**config.mk**
```make
export PLATFORM = ihp-sg13g2
export DESIGN_NAME = rx_sfd_timestamp
export DESIGN_NICKNAME = d
export VERILOG_FILES = /design/src/rtl/rx_sfd_timestamp.sv
export SDC_FILE = /design/constraint.sdc
export NUM_CORES = 1
export LEC_CHECK = 0
export BUFFER_PORTS_ARGS = -buffer_cell sg13g2_buf_2
export CORE_MARGIN = 24
export CORE_UTILIZATION = 60
export CTS_BUF_LIST = sg13g2_buf_8
export CTS_CLUSTER_DIAMETER = 40
export CTS_CLUSTER_SIZE = 7
export DETAILED_ROUTE_END_ITERATION = 8
export PLACE_DENSITY = 0.88
export RECOVER_POWER = 25
export SYNTH_ARGS = -nofsm -noshare
export SYNTH_HDL_FRONTEND = slang
export SYNTH_SLANG_ARGS = --single-unit
```
**constraint.sdc**
```tcl
create_clock -name clk -period 1.55 [get_ports clk]
set_input_delay 0 -clock clk [delete_from_list [all_inputs] [get_ports clk]]
set_output_delay 0 -clock clk [all_outputs]
set_load 0.005 [all_outputs]
```
**src/rtl/rx_sfd_timestamp.sv**
```systemverilog
// ---------------------------------------------------------------------------
// rx_sfd_timestamp
//
// Captures the free-running time counter when a received frame's SFD is
// detected. It queues {start timestamp, duration} in a small FIFO when the
// frame completes with an END event.
//
// Build option: define RX_TS_DURATION_EN to compute, store and drive the
// frame duration on o_dur. When the macro is undefined there is no duration
// storage, and o_dur is tied to zero.
//
// Parameters
//   TS_WIDTH      width of the time counter and of the timestamps
//   FIFO_DEPTH    number of timestamp entries (power of two, >= 2)
//   RX_EVENT_END  RX event code that marks the end of a frame
//
// Ports
//   clk, reset    clock and synchronous active-high reset
//   i_enable      1 = capture new frames, 0 = ignore new SFDs
//   i_rx_sfd      SFD-detected level from the RX stage
//   i_rx_active   frame-active level from the RX stage
//   i_ev_sig      one-cycle RX event strobe
//   i_ev          RX event code, valid with i_ev_sig
//   o_ts          SFD timestamp at the FIFO head
//   o_dur         frame duration at the FIFO head
//   o_ts_valid    FIFO non-empty
//   i_ts_ready    consumer pop (takes effect when o_ts_valid & i_ts_ready)
//   o_abort       one-cycle pulse when a frame is dropped without END
//   o_overflow    sticky: a completed frame was lost because the FIFO was full
//   o_time        live free-running counter value
// ---------------------------------------------------------------------------
module rx_sfd_timestamp #(
    parameter int unsigned TS_WIDTH     = 32,
    parameter int unsigned FIFO_DEPTH   = 4,
    parameter logic [2:0]  RX_EVENT_END = 3'd7
) (
    input  logic                clk,
    input  logic                reset,
    input  logic                i_enable,
    input  logic                i_rx_sfd,
    input  logic                i_rx_active,
    input  logic                i_ev_sig,
    input  logic [2:0]          i_ev,
    output logic [TS_WIDTH-1:0] o_ts,
    output logic [TS_WIDTH-1:0] o_dur,
    output logic                o_ts_valid,
    input  logic                i_ts_ready,
    output logic                o_abort,
    output logic                o_overflow,
    output logic [TS_WIDTH-1:0] o_time
);

    localparam int unsigned AW = $clog2(FIFO_DEPTH);
    localparam logic [AW:0] FULL_COUNT = (AW + 1)'(FIFO_DEPTH);

    typedef enum logic {
        IDLE,
        FRAME
    } state_t;

    // ------------------------------------------------------------------
    // Free-running time counter
    // ------------------------------------------------------------------
    logic [TS_WIDTH-1:0] counter;

    always_ff @(posedge clk) begin
        if (reset) begin
            counter <= '0;
        end else begin
            counter <= counter + TS_WIDTH'(1);
        end
    end

    assign o_time = counter;

    // ------------------------------------------------------------------
    // SFD rising-edge detection
    // ------------------------------------------------------------------
    logic sfd_prev;
    logic sfd_rise;

    always_ff @(posedge clk) begin
        if (reset) begin
            sfd_prev <= 1'b0;
        end else begin
            sfd_prev <= i_rx_sfd;
        end
    end

    assign sfd_rise = i_rx_sfd & ~sfd_prev;

    // ------------------------------------------------------------------
    // Frame FSM
    // ------------------------------------------------------------------
    state_t              state;
    state_t              state_next;
    logic                start_load;
    logic                push_req;
    logic                abort_set;
    logic                end_event;
    logic [TS_WIDTH-1:0] start_ts;

    assign end_event = i_ev_sig & (i_ev == RX_EVENT_END);

    always_ff @(posedge clk) begin
        if (reset) begin
            state <= IDLE;
        end else begin
            state <= state_next;
        end
    end

    always_comb begin
        state_next = state;
        start_load = 1'b0;
        push_req   = 1'b0;
        abort_set  = 1'b0;
        case (state)
            IDLE: begin
                if (sfd_rise && i_enable) begin
                    start_load = 1'b1;
                    state_next = FRAME;
                end
            end
            FRAME: begin
                // END wins over a simultaneous loss of rx_active.
                if (end_event) begin
                    push_req   = 1'b1;
                    state_next = IDLE;
                end else if (!i_rx_active) begin
                    abort_set  = 1'b1;
                    state_next = IDLE;
                end
            end
            default: begin
                state_next = IDLE;
            end
        endcase
    end

    always_ff @(posedge clk) begin
        if (reset) begin
            start_ts <= '0;
            o_abort  <= 1'b0;
        end else begin
            if (start_load) begin
                start_ts <= counter;
            end
            o_abort <= abort_set;
        end
    end

    // ------------------------------------------------------------------
    // Timestamp FIFO
    // ------------------------------------------------------------------
    logic [TS_WIDTH-1:0] ts_mem [FIFO_DEPTH];
    logic [AW-1:0]       wr_ptr;
    logic [AW-1:0]       rd_ptr;
    logic [AW:0]         count;
    logic                fifo_full;
    logic                pop;
    logic                do_push;

    assign o_ts_valid = (count != '0);
    assign fifo_full  = (count == FULL_COUNT);
    assign pop        = o_ts_valid & i_ts_ready;
    // When full, a push is accepted only if the head leaves in the same cycle.
    assign do_push    = push_req & (~fifo_full | pop);

    always_ff @(posedge clk) begin
        if (reset) begin
            for (int unsigned i = 0; i < FIFO_DEPTH; i++) begin
                ts_mem[i] <= '0;
            end
            wr_ptr     <= '0;
            rd_ptr     <= '0;
            count      <= '0;
            o_overflow <= 1'b0;
        end else begin
            if (do_push) begin
                ts_mem[wr_ptr] <= start_ts;
                wr_ptr         <= wr_ptr + AW'(1);
            end
            if (pop) begin
                rd_ptr <= rd_ptr + AW'(1);
            end
            if (push_req && !do_push) begin
                o_overflow <= 1'b1;
            end
            case ({do_push, pop})
                2'b10:   count <= count + (AW + 1)'(1);
                2'b01:   count <= count - (AW + 1)'(1);
                default: count <= count;
            endcase
        end
    end

    assign o_ts = ts_mem[rd_ptr];

`ifdef RX_TS_DURATION_EN
    logic [TS_WIDTH-1:0] dur_mem [FIFO_DEPTH];
    logic [TS_WIDTH-1:0] frame_dur;

    // Modular subtraction keeps the duration correct across counter wrap.
    assign frame_dur = counter - start_ts;

    always_ff @(posedge clk) begin
        if (reset) begin
            for (int unsigned i = 0; i < FIFO_DEPTH; i++) begin
                dur_mem[i] <= '0;
            end
        end else if (do_push) begin
            dur_mem[wr_ptr] <= frame_dur;
        end
    end

    assign o_dur = dur_mem[rd_ptr];
`else
    assign o_dur = '0;
`endif

endmodule

```
==> results.sh, run 1 <==
export IMPL_fillCellCount=1241
export IMPL_hpwl_um=27750
export IMPL_syn_avg_cell_area_um2=17.65
export IMPL_nWellTaps=0
export IMPL_postCtsSetupRepairBufs=0
export IMPL_groute_usage_overall_pct=9.821
export IMPL_crit_chain="inv_1 > or4_1 > nand4_1 > buf_1 > nand2_1 > a21oi_1"
export IMPL_worst_slack_ps=95.32
export IMPL_n_antenna_cell=0
export IMPL_clock_sinks=205
export IMPL_vias_per_cell=5.761
export IMPL_worstPathRequired_ps=1700
export IMPL_num_vias=8031
export IMPL_initial_core_util_pct=61.00
export IMPL_setup_tns_ps=0
export IMPL_finalHoldViolCount=0
export IMPL_drive_gt1_share_pct=9.039
export IMPL_gp_congestion=0.5223
export IMPL_yosys_top_cells_count="nand2_1 (269), dfrbpq_1 (205), a21oi_1 (137), buf_1 (114), nand3_1 (46)"
export IMPL_setup_viol=0
export IMPL_slew_headroom_pct=79.23
export IMPL_syn_inst=1013
export IMPL_die_h_um=220.6
export IMPL_clk_latency_ps=280
export IMPL_cts_root_buffer="buf_8"
export IMPL_areaGrowthSynthToFinish_pct=21.17
export IMPL_multi_input_area_um2=6875
export IMPL_dr_wl_metal4_um=1527
export IMPL_cts_clk_slew_worst_paths_ps=30
export IMPL_cp_arrival_ps=1600
export IMPL_status="completed"
export IMPL_leakage_nw=599.3
export IMPL_max_freq_mhz=687.4
export IMPL_rsz0062_at_grt="no"
export IMPL_die_area_um2=48680
export IMPL_drv_fanout=0
export IMPL_antenna_found_initial=0
export IMPL_final_nets=1381
export IMPL_power_density_nw_per_um2=538.5
export IMPL_yosysMostFrequentCell="nand2_1"
export IMPL_fin_crit_sh_pct=93.85
export IMPL_antenna_left=0
export IMPL_ys_ff_latch=205
export IMPL_wl_um=36590
export IMPL_dr_wl_metal3_um=15680
export IMPL_coreArea_um2=29310
export IMPL_hold_class="in -> reg"
export IMPL_drt_iter0_markers=515
export IMPL_drv_cap=0
export IMPL_port_buffers=76
export IMPL_drt_wirelength_per_cell_um=26.25
export IMPL_grt_pass1_wl_um=55940
export IMPL_max_stage_delay_ps=460
export IMPL_grt_ovfl_total=0
export IMPL_clockBufferDepth=3
export IMPL_dp_slack_ps=123.6
export IMPL_ys_seq_area_share_pct=56.16
export IMPL_cts_tree="built"
export IMPL_yosysWarnings=1
export IMPL_route_detailed_drc=0
export IMPL_slew_viol_final=0
export IMPL_seqCellArea_um2=10040
export IMPL_synth_ff_type="dfrbpq_1"
export IMPL_critPathBufInv=2
export IMPL_cts_made_buffers=46
export IMPL_io_pin_count=109
export IMPL_synth_top_area_share_pct=56.16
export IMPL_htreeDepth=3
export IMPL_fin_crit_ps=1455
export IMPL_slowest_stage="nand4_1"
export IMPL_grt_max_degree=9
export IMPL_worstPathMaxFanout=8
export IMPL_worstSetupStartpointType="register"
export IMPL_r2r_slack_ps=100
export IMPL_synth_top_area_cell="dfrbpq_1"
export IMPL_drt_pass1_iter_count=5
export IMPL_finClkSkew_ps=7.142
export IMPL_syn_area_um2=17880
export IMPL_cp_top_family="simple AND/OR/NAND/NOR gates"
export IMPL_ys_types=34
export IMPL_crit_type="reg -> reg"
export IMPL_end_kind="register"
export IMPL_metal2_length_um=19390
export IMPL_die_w_um=220.6
export IMPL_grt_pass1_vias=8120
export IMPL_synthTopCellsByArea="dfrbpq_1 (56%), nand2_1 (11%), a21oi_1 (7.0%)"
export IMPL_tightest_slew_ps=520.9
export IMPL_peakVddDrop_v=0.009616
export IMPL_fp_row_count=45
==> where the power goes <==
| part | internal, mW | total (mW) | switching [mW] |
|---|---|---|---|
| Combinational | 0.0698 | 0.248 | 0.178 |
| Clock | 2.65 | 4.24 | 1.59 |
| Sequential | 7.17 | 7.18 | 0.00637 |
| Total | 9.89 | 11.7 | 1.78 |
==> sequential cells by signal, summed over array words and instances (netlist names), 2 cells and up, named ones only <==
| register | flops |
|---|---|
| rd_ptr | 2 |
| count | 3 |
| start_ts | 32 |
| wr_ptr | 2 |
| ts_mem | 128 |
| o_time | 32 |
==> final timing paths <==
path | startpoint | end | depth (start not counted)
worst max register to register | count[2]$_SDFFE_PP0P_ | ts_mem[3][8]$_DFFE_PP_ | 6
worst min-delay path | i_ts_ready | rd_ptr[1]$_SDFFE_PP0P_ | 4
worst max-delay path | count[2]$_SDFFE_PP0P_ | ts_mem[3][8]$_DFFE_PP_ | 6
worst min register to register | ts_mem[0][15]$_SDFFCE_PN0P_ | ts_mem[0][15]$_SDFFCE_PN0P_ | 2
==> cell families after synthesis <==
family                 Yosys count  synth area share [%]
buffers and inverters          128                 5.307
multiplexers                    35                 7.123
XOR/XNOR                        27                 2.192
other                            2               0.08118
AO/OA/AOI/OAI                  178                 9.132
flip-flops                     205                 56.16
AND/OR/NAND/NOR                438                 20.00
==> layer usage <==
| layer | vias to the layer above | track usage, % | part of all wire (%) |
|---|---|---|---|
| Metal1 | 4094 | - | - |
| Metal2 | 3665 | 25.52 | 53 |
| Metal3 | 272 | 14.86 | 43 |
| Metal4 | 0 | 0.07282 | 4.2 |
| Metal5 | - | 0 | 0 |
==> placed cells by master, fill, tap and decap left out <==
| cell type | count |
|---|---|
| or2_1 | 2 |
| nor2_1 | 39 |
| or3_1 | 2 |
| nor2b_1 | 2 |
| inv_4 | 1 |
| nand3_1 | 46 |
| buf_1 | 134 |
| inv_1 | 18 |
| nor3_1 | 6 |
| o21ai_1 | 37 |
| dfrbpq_1 | 205 |
| xor2_1 | 17 |
| and4_1 | 5 |
| nor3_2 | 1 |
| tiehi | 205 |
| or3_2 | 1 |
| tielo | 32 |
| a21oi_2 | 1 |
| nand2_1 | 269 |
| a221oi_1 | 1 |
| a21oi_1 | 137 |
| nand4_1 | 11 |
| mux2_1 | 3 |
| and2_1 | 5 |
| nand2b_1 | 32 |
| a21o_1 | 2 |
| and3_1 | 3 |
| nand3b_1 | 2 |
| mux4_1 | 32 |
| xnor2_1 | 10 |
| buf_8 | 58 |
| nor4_2 | 4 |
| buf_2 | 52 |
| or4_1 | 3 |
| dlygate4sd3_1 | 3 |
| nor4_1 | 5 |
| inv_2 | 8 |
==> what timing repair did <==
action,in CTS,in global routing
gates resized for setup,0,0
hold endpoints to repair,4,0
endpoints found under the setup margin,0,0
hold buffers,3,0
==> final cells by class <==
class,count,share of cell area [%]
timing repair buffer,192,7.219
sequential,205,46.35
tie,237,7.939
clock buffer,55,5.988
clock inverter,16,0.4941
multi-input combinational,678,31.73
inverter,11,0.2764
==> worst min-delay path: stages <==
cell     delay [ps]
buf_2           100
nand3_1          70
xor2_1           80
nor2_1           40
==> metrics by stage <==
step                      cells  power [mW]  hold WS, ps  area (µm²)  util (%)
after global routing       1394       11.90        43.84       21670     73.92
after global placement     1320       7.462        133.7       20280     69.19
after floorplan            1248       7.433        60.73       19590         -
after detailed placement   1320       7.466        135.1       20280     69.19
final                      1394       11.67        50.22       21670     73.92
after CTS                  1394       11.64        34.49       21730     74.15
No activity file was read; power rests on OpenSTA's default activity.
==> inputs of run 2 (changes only) <==
- CORE_UTILIZATION: 60 -> 64
- PLACE_DENSITY: 0.88 -> 0.93
- clock period: 1.55 -> 1.8 ns (I/O delays scaled with it)
==> run 2 against run 1 <==
Against the previous run: clock skew up 1.4 ps; sequential share of layout area up 0.26 points; register-to-register slack improved by 90 ps; sequential power decreased by 14%; critical endpoint is now ts_mem[3][16]$_DFFE_PP_; largest power group unchanged.
==> results.sh, run 2 (synthesized netlist as in run 1, its figures left out) <==
export IMPL_max_freq_mhz=620.0
export IMPL_worstSetupPathDepth=8
export IMPL_reg2reg_from="count[2]$_SDFFE_PP0P_"
export IMPL_fin_area_um2=21540
export IMPL_fin_hold_ws_ps=23.08
export IMPL_setup_tns_ps=0
export IMPL_final_nets=1369
export IMPL_port_buffers=76
export IMPL_hold_class="in -> reg"
export IMPL_postCtsSetupRepairBufs=0
export IMPL_worstSetupStartpointType="register"
export IMPL_cts_hold_buffers_added=2
export IMPL_gp_congestion=0.5410
export IMPL_clock_sinks=205
export IMPL_htreeDepth=3
export IMPL_max_stage_delay_ps=270
export IMPL_final_cell_mix="nand2_1 (269), dfrbpq_1 (205), tiehi (205)"
export IMPL_worstPathRequired_ps=1940
export IMPL_fin_crit_sh_pct=89.61
export IMPL_grt_ovfl_total=0
export IMPL_fp_row_count=43
export IMPL_reg2reg_to="ts_mem[3][16]$_DFFE_PP_"
export IMPL_post_dp_cell_area_um2=20160
export IMPL_max_flop_register="ts_mem"
export IMPL_power_density_nw_per_um2=469.3
export IMPL_cp_top_family="buffers and inverters"
export IMPL_grt_pass1_wl_um=60670
export IMPL_vias_per_cell=6.116
export IMPL_final_common_cell="nand2_1"
export IMPL_cts_made_buffers=46
export IMPL_drive_gt1_share_pct=8.309
export IMPL_grt_pass1_vias=8346
export IMPL_peakVddDrop_v=0.006576
export IMPL_clockBufferDepth=3
export IMPL_slew_viol_final=0
export IMPL_placed_cells=1309
export IMPL_slowest_stage="or4_1"
export IMPL_cts_resized=0
export IMPL_grt_max_degree=9
export IMPL_stdcell_count=1384
export IMPL_tightest_slew_ps=568.9
export IMPL_largest_register_ff_count=128
export IMPL_groute_usage_overall_pct=11.48
export IMPL_worstPathMaxFanout=8
export IMPL_cp_arrival_ps=1760
export IMPL_finalHoldViolCount=0
export IMPL_fin_crit_ps=1613
export IMPL_slew_headroom_pct=77.31
export IMPL_die_area_um2=46290
export IMPL_cts_tree="built"
export IMPL_antenna_left=0
export IMPL_io_pin_count=109
export IMPL_route_detailed_drc=0
export IMPL_critPathBufInv=4
export IMPL_nWellTaps=0
export IMPL_drt_pass1_iter_count=5
export IMPL_reg2reg_depth=8
export IMPL_finClkSkew_ps=8.547
export IMPL_drv_cap=0
export IMPL_end_kind="register"
export IMPL_drt_wirelength_per_cell_um=28.94
export IMPL_clk_latency_ps=280
export IMPL_rsz0062_at_grt="no"
export IMPL_finalPower_mw=10.11
export IMPL_die_w_um=215.2
export IMPL_startpoint="count[2]$_SDFFE_PP0P_"
export IMPL_num_vias=8465
export IMPL_die_h_um=215.2
export IMPL_hpwl_um=27110
export IMPL_post_route_util_pct=79.35
export IMPL_leakage_nw=486.1
export IMPL_hp_start="reset"
export IMPL_worst_slack_ps=187.1
export IMPL_cts_root_buffer="buf_8"
export IMPL_n_antenna_cell=0
export IMPL_antenna_found_initial=0
export IMPL_setup_viol=0
export IMPL_endpoint="ts_mem[3][16]$_DFFE_PP_"
export IMPL_initial_core_util_pct=65.86
export IMPL_crit_chain="inv_1 > or4_1 > nand4_1 > buf_1 > buf_2 > buf_1 > nand2_1 > a21oi_1"
export IMPL_critPathMostFrequentCell="buf_1"
export IMPL_dp_slack_ps=304.4
export IMPL_status="completed"
export IMPL_r2r_slack_ps=190
export IMPL_cts_clk_slew_worst_paths_ps=30
export IMPL_areaGrowthSynthToFinish_pct=20.49
export IMPL_crit_type="reg -> reg"
export IMPL_drt_iter0_markers=475
export IMPL_coreArea_um2=27150
export IMPL_wl_um=40060
export IMPL_drv_fanout=0
run 2: cell count changes in the layout (fill, tap and decap cells not counted):
cell	delta
buf_1	-2
buf_2	-7
buf_8	-1
dlygate4sd3_1	-1
inv_1	+4
inv_2	-2
inv_4	-1
run 2: worst min-delay path by stage:
| stage | endpoint | slack [ps] | depth (start not counted) |
|---|---|---|---|
| final | o_time[9]$_SDFF_PP0_ | 20 | 3 |
| after global routing | o_time[9]$_SDFF_PP0_ | 4 | 3 |
| after CTS | o_time[9]$_SDFF_PP0_ | 0.5 | 3 |
| after detailed placement | o_abort$_SDFF_PP0_ | 150 | 2 |
| after global placement | o_abort$_SDFF_PP0_ | 160 | 2 |
| after floorplan | o_abort$_SDFF_PP0_ | 60 | 1 |
run 2: tightest hold or removal path: stages:
cell and delay (ps):
buf_2 100, buf_1 120, nor2_1 50
run 2: cell type report:
| type | instances | area, µm² |
|---|---|---|
| clock buffer | 56 | 1321 |
| clock inverter | 17 | 103.4 |
| timing repair buffer | 180 | 1422 |
| inverter | 11 | 59.88 |
| tie | 237 | 1720 |
| fill | 998 | 5607 |
| multi-input combinational | 678 | 6875 |
| sequential | 205 | 10040 |
run 2: metal layers:
metal   vias up  track usage, %  wire [µm]
Metal3      391           16.94      16990
Metal4        9          0.8282       2689
Metal5        -               0         49
Metal1     4070               -          -
Metal2     3995           29.63      20340
run 2: report_power, final:
part,total [mW],internal [mW],switching (mW)
Combinational,0.211,0.0566,0.154
Clock,3.71,2.32,1.40
Sequential,6.19,6.18,0.0106
Total,10.1,8.55,1.56
==> inputs of run 3 (changes only) <==
==> constraint.sdc (replaced) <==
create_clock -name clk -period 1.8 [get_ports clk]
set_input_delay 0.09 -clock clk [delete_from_list [all_inputs] [get_ports clk]]
set_output_delay 0.09 -clock clk [all_outputs]
set_load 0.005 [all_outputs]
==> run 3 against run 2 <==
Against the previous run: sequential cell count did not move; via count fell by 3.0%; wire length fell by 5.7%; combinational power barely moved.
==> results.sh, run 3 (synthesized netlist as in run 1, its figures left out) <==
export IMPL_status="completed"
export IMPL_slew_headroom_pct=81.70
export IMPL_metal2_length_um=19010
export IMPL_cts_made_buffers=47
export IMPL_peakVddDrop_v=0.004186
export IMPL_cp_arrival_ps=1520
export IMPL_crit_type="reg -> out"
export IMPL_route_detailed_drc=0
export IMPL_slew_viol_final=0
export IMPL_max_flop_register="ts_mem"
export IMPL_fp_row_count=43
export IMPL_max_stage_delay_ps=430
export IMPL_cts_hold_buffers_added=3
export IMPL_tightest_slew_ps=458.9
export IMPL_drt_iter0_markers=650
export IMPL_groute_usage_overall_pct=10.89
export IMPL_wl_um=37790
export IMPL_max_freq_mhz=621.7
export IMPL_antenna_found_initial=0
export IMPL_postCtsSetupRepairBufs=0
export IMPL_grt_pass1_wl_um=58590
export IMPL_fin_area_um2=21600
export IMPL_hpwl_um=27230
export IMPL_clk_latency_ps=280
export IMPL_htreeDepth=3
export IMPL_worstSetupStartpointType="register"
export IMPL_leakage_nw=473.6
export IMPL_dr_wl_metal4_um=2209
export IMPL_cts_resized=0
export IMPL_dr_wl_metal3_um=16560
export IMPL_final_common_cell="nand2_1"
export IMPL_post_dp_cell_area_um2=20180
export IMPL_drt_wirelength_per_cell_um=27.13
export IMPL_initial_core_util_pct=65.86
export IMPL_crit_chain="buf_1 > mux4_1 > buf_2"
export IMPL_fillCellCount=1031
export IMPL_drive_gt1_share_pct=8.830
export IMPL_worstPathRequired_ps=1710
export IMPL_num_vias=8215
export IMPL_grt_ovfl_total=0
export IMPL_slowest_stage="buf_1"
export IMPL_areaGrowthSynthToFinish_pct=20.79
export IMPL_cts_tree="built"
export IMPL_clockBufferDepth=3
export IMPL_final_cell_mix="nand2_1 (269), dfrbpq_1 (205), tiehi (205)"
export IMPL_hold_class="in -> reg"
export IMPL_drv_fanout=0
export IMPL_fin_hold_ws_ps=40.99
export IMPL_drv_cap=0
export IMPL_die_w_um=215.2
export IMPL_nWellTaps=0
export IMPL_largest_register_ff_count=128
export IMPL_fin_crit_ps=1609
export IMPL_drt_pass1_iter_count=5
export IMPL_worstPathMaxFanout=8
export IMPL_rsz0062_at_grt="no"
export IMPL_clock_sinks=205
export IMPL_finClkSkew_ps=16.25
export IMPL_setup_tns_ps=0
export IMPL_n_antenna_cell=0
export IMPL_end_kind="output port"
export IMPL_power_density_nw_per_um2=466.8
export IMPL_vias_per_cell=5.897
export IMPL_final_nets=1375
export IMPL_die_h_um=215.2
export IMPL_die_area_um2=46290
export IMPL_port_buffers=76
export IMPL_cts_root_buffer="buf_8"
export IMPL_grt_pass1_vias=8282
export IMPL_grt_max_degree=9
export IMPL_coreArea_um2=27150
export IMPL_fin_crit_sh_pct=89.36
export IMPL_antenna_left=0
export IMPL_setup_viol=0
export IMPL_gp_congestion=0.5415
export IMPL_finalHoldViolCount=0
export IMPL_io_pin_count=109
export IMPL_cts_clk_slew_worst_paths_ps=30
run 3: worst max-delay path: cells and delay by family (launching register included):
kind,cells,cell delay [ps]
buffers and inverters,2,520
flip-flops,1,360
multiplexers,1,360
run 3: metrics by stage:
stage          utilization (%)  power, mW  setup WS, ps  cells
3_3_place_gp             74.31      6.422         348.6   1313
5_1_grt                  79.55      10.29         134.7   1393
2_1_floorplan                -      6.401         362.2   1248
6_report                 79.55      10.08         191.4   1393
4_1_cts                  79.80      10.05         195.8   1393
3_5_place_dp             74.31      6.426         293.1   1313
run 3: final cells by class:
class,count,area (µm²),share of cell area (%)
Multi-Input combinational cell,678,6875,31.83
Tie cell,237,1720,7.964
Inverter,11,59.88,0.2772
Clock buffer,54,1274,5.897
Timing Repair Buffer,185,1461,6.762
Clock inverter,23,166.9,0.7729
Sequential cell,205,10040,46.50
run 3: per-layer routing:
metal   global-route usage, %  up-vias  share of wire, %
Metal5                      0        -            0.0053
Metal4                 0.4719        2               5.8
Metal3                  16.57      352                44
Metal2                  27.79     3787                50
Metal1                      -     4074                 -
run 3: final timing paths:
path         cells past startpoint  slack, ps                     endpoint                        start
max reg2reg                      6        280        o_time[31]$_SDFF_PP0_         o_time[9]$_SDFF_PP0_
min reg2reg                      2        290  ts_mem[0][11]$_SDFFCE_PN0P_  ts_mem[0][11]$_SDFFCE_PN0P_
max                              3        190                     o_ts[17]                     register
min                              3         40             state$_SDFF_PP0_                     i_enable
run 3: power breakdown:
part	switching (mW)	internal, mW
Combinational	0.152	0.0579
Sequential	0.0105	6.18
Clock	1.42	2.27
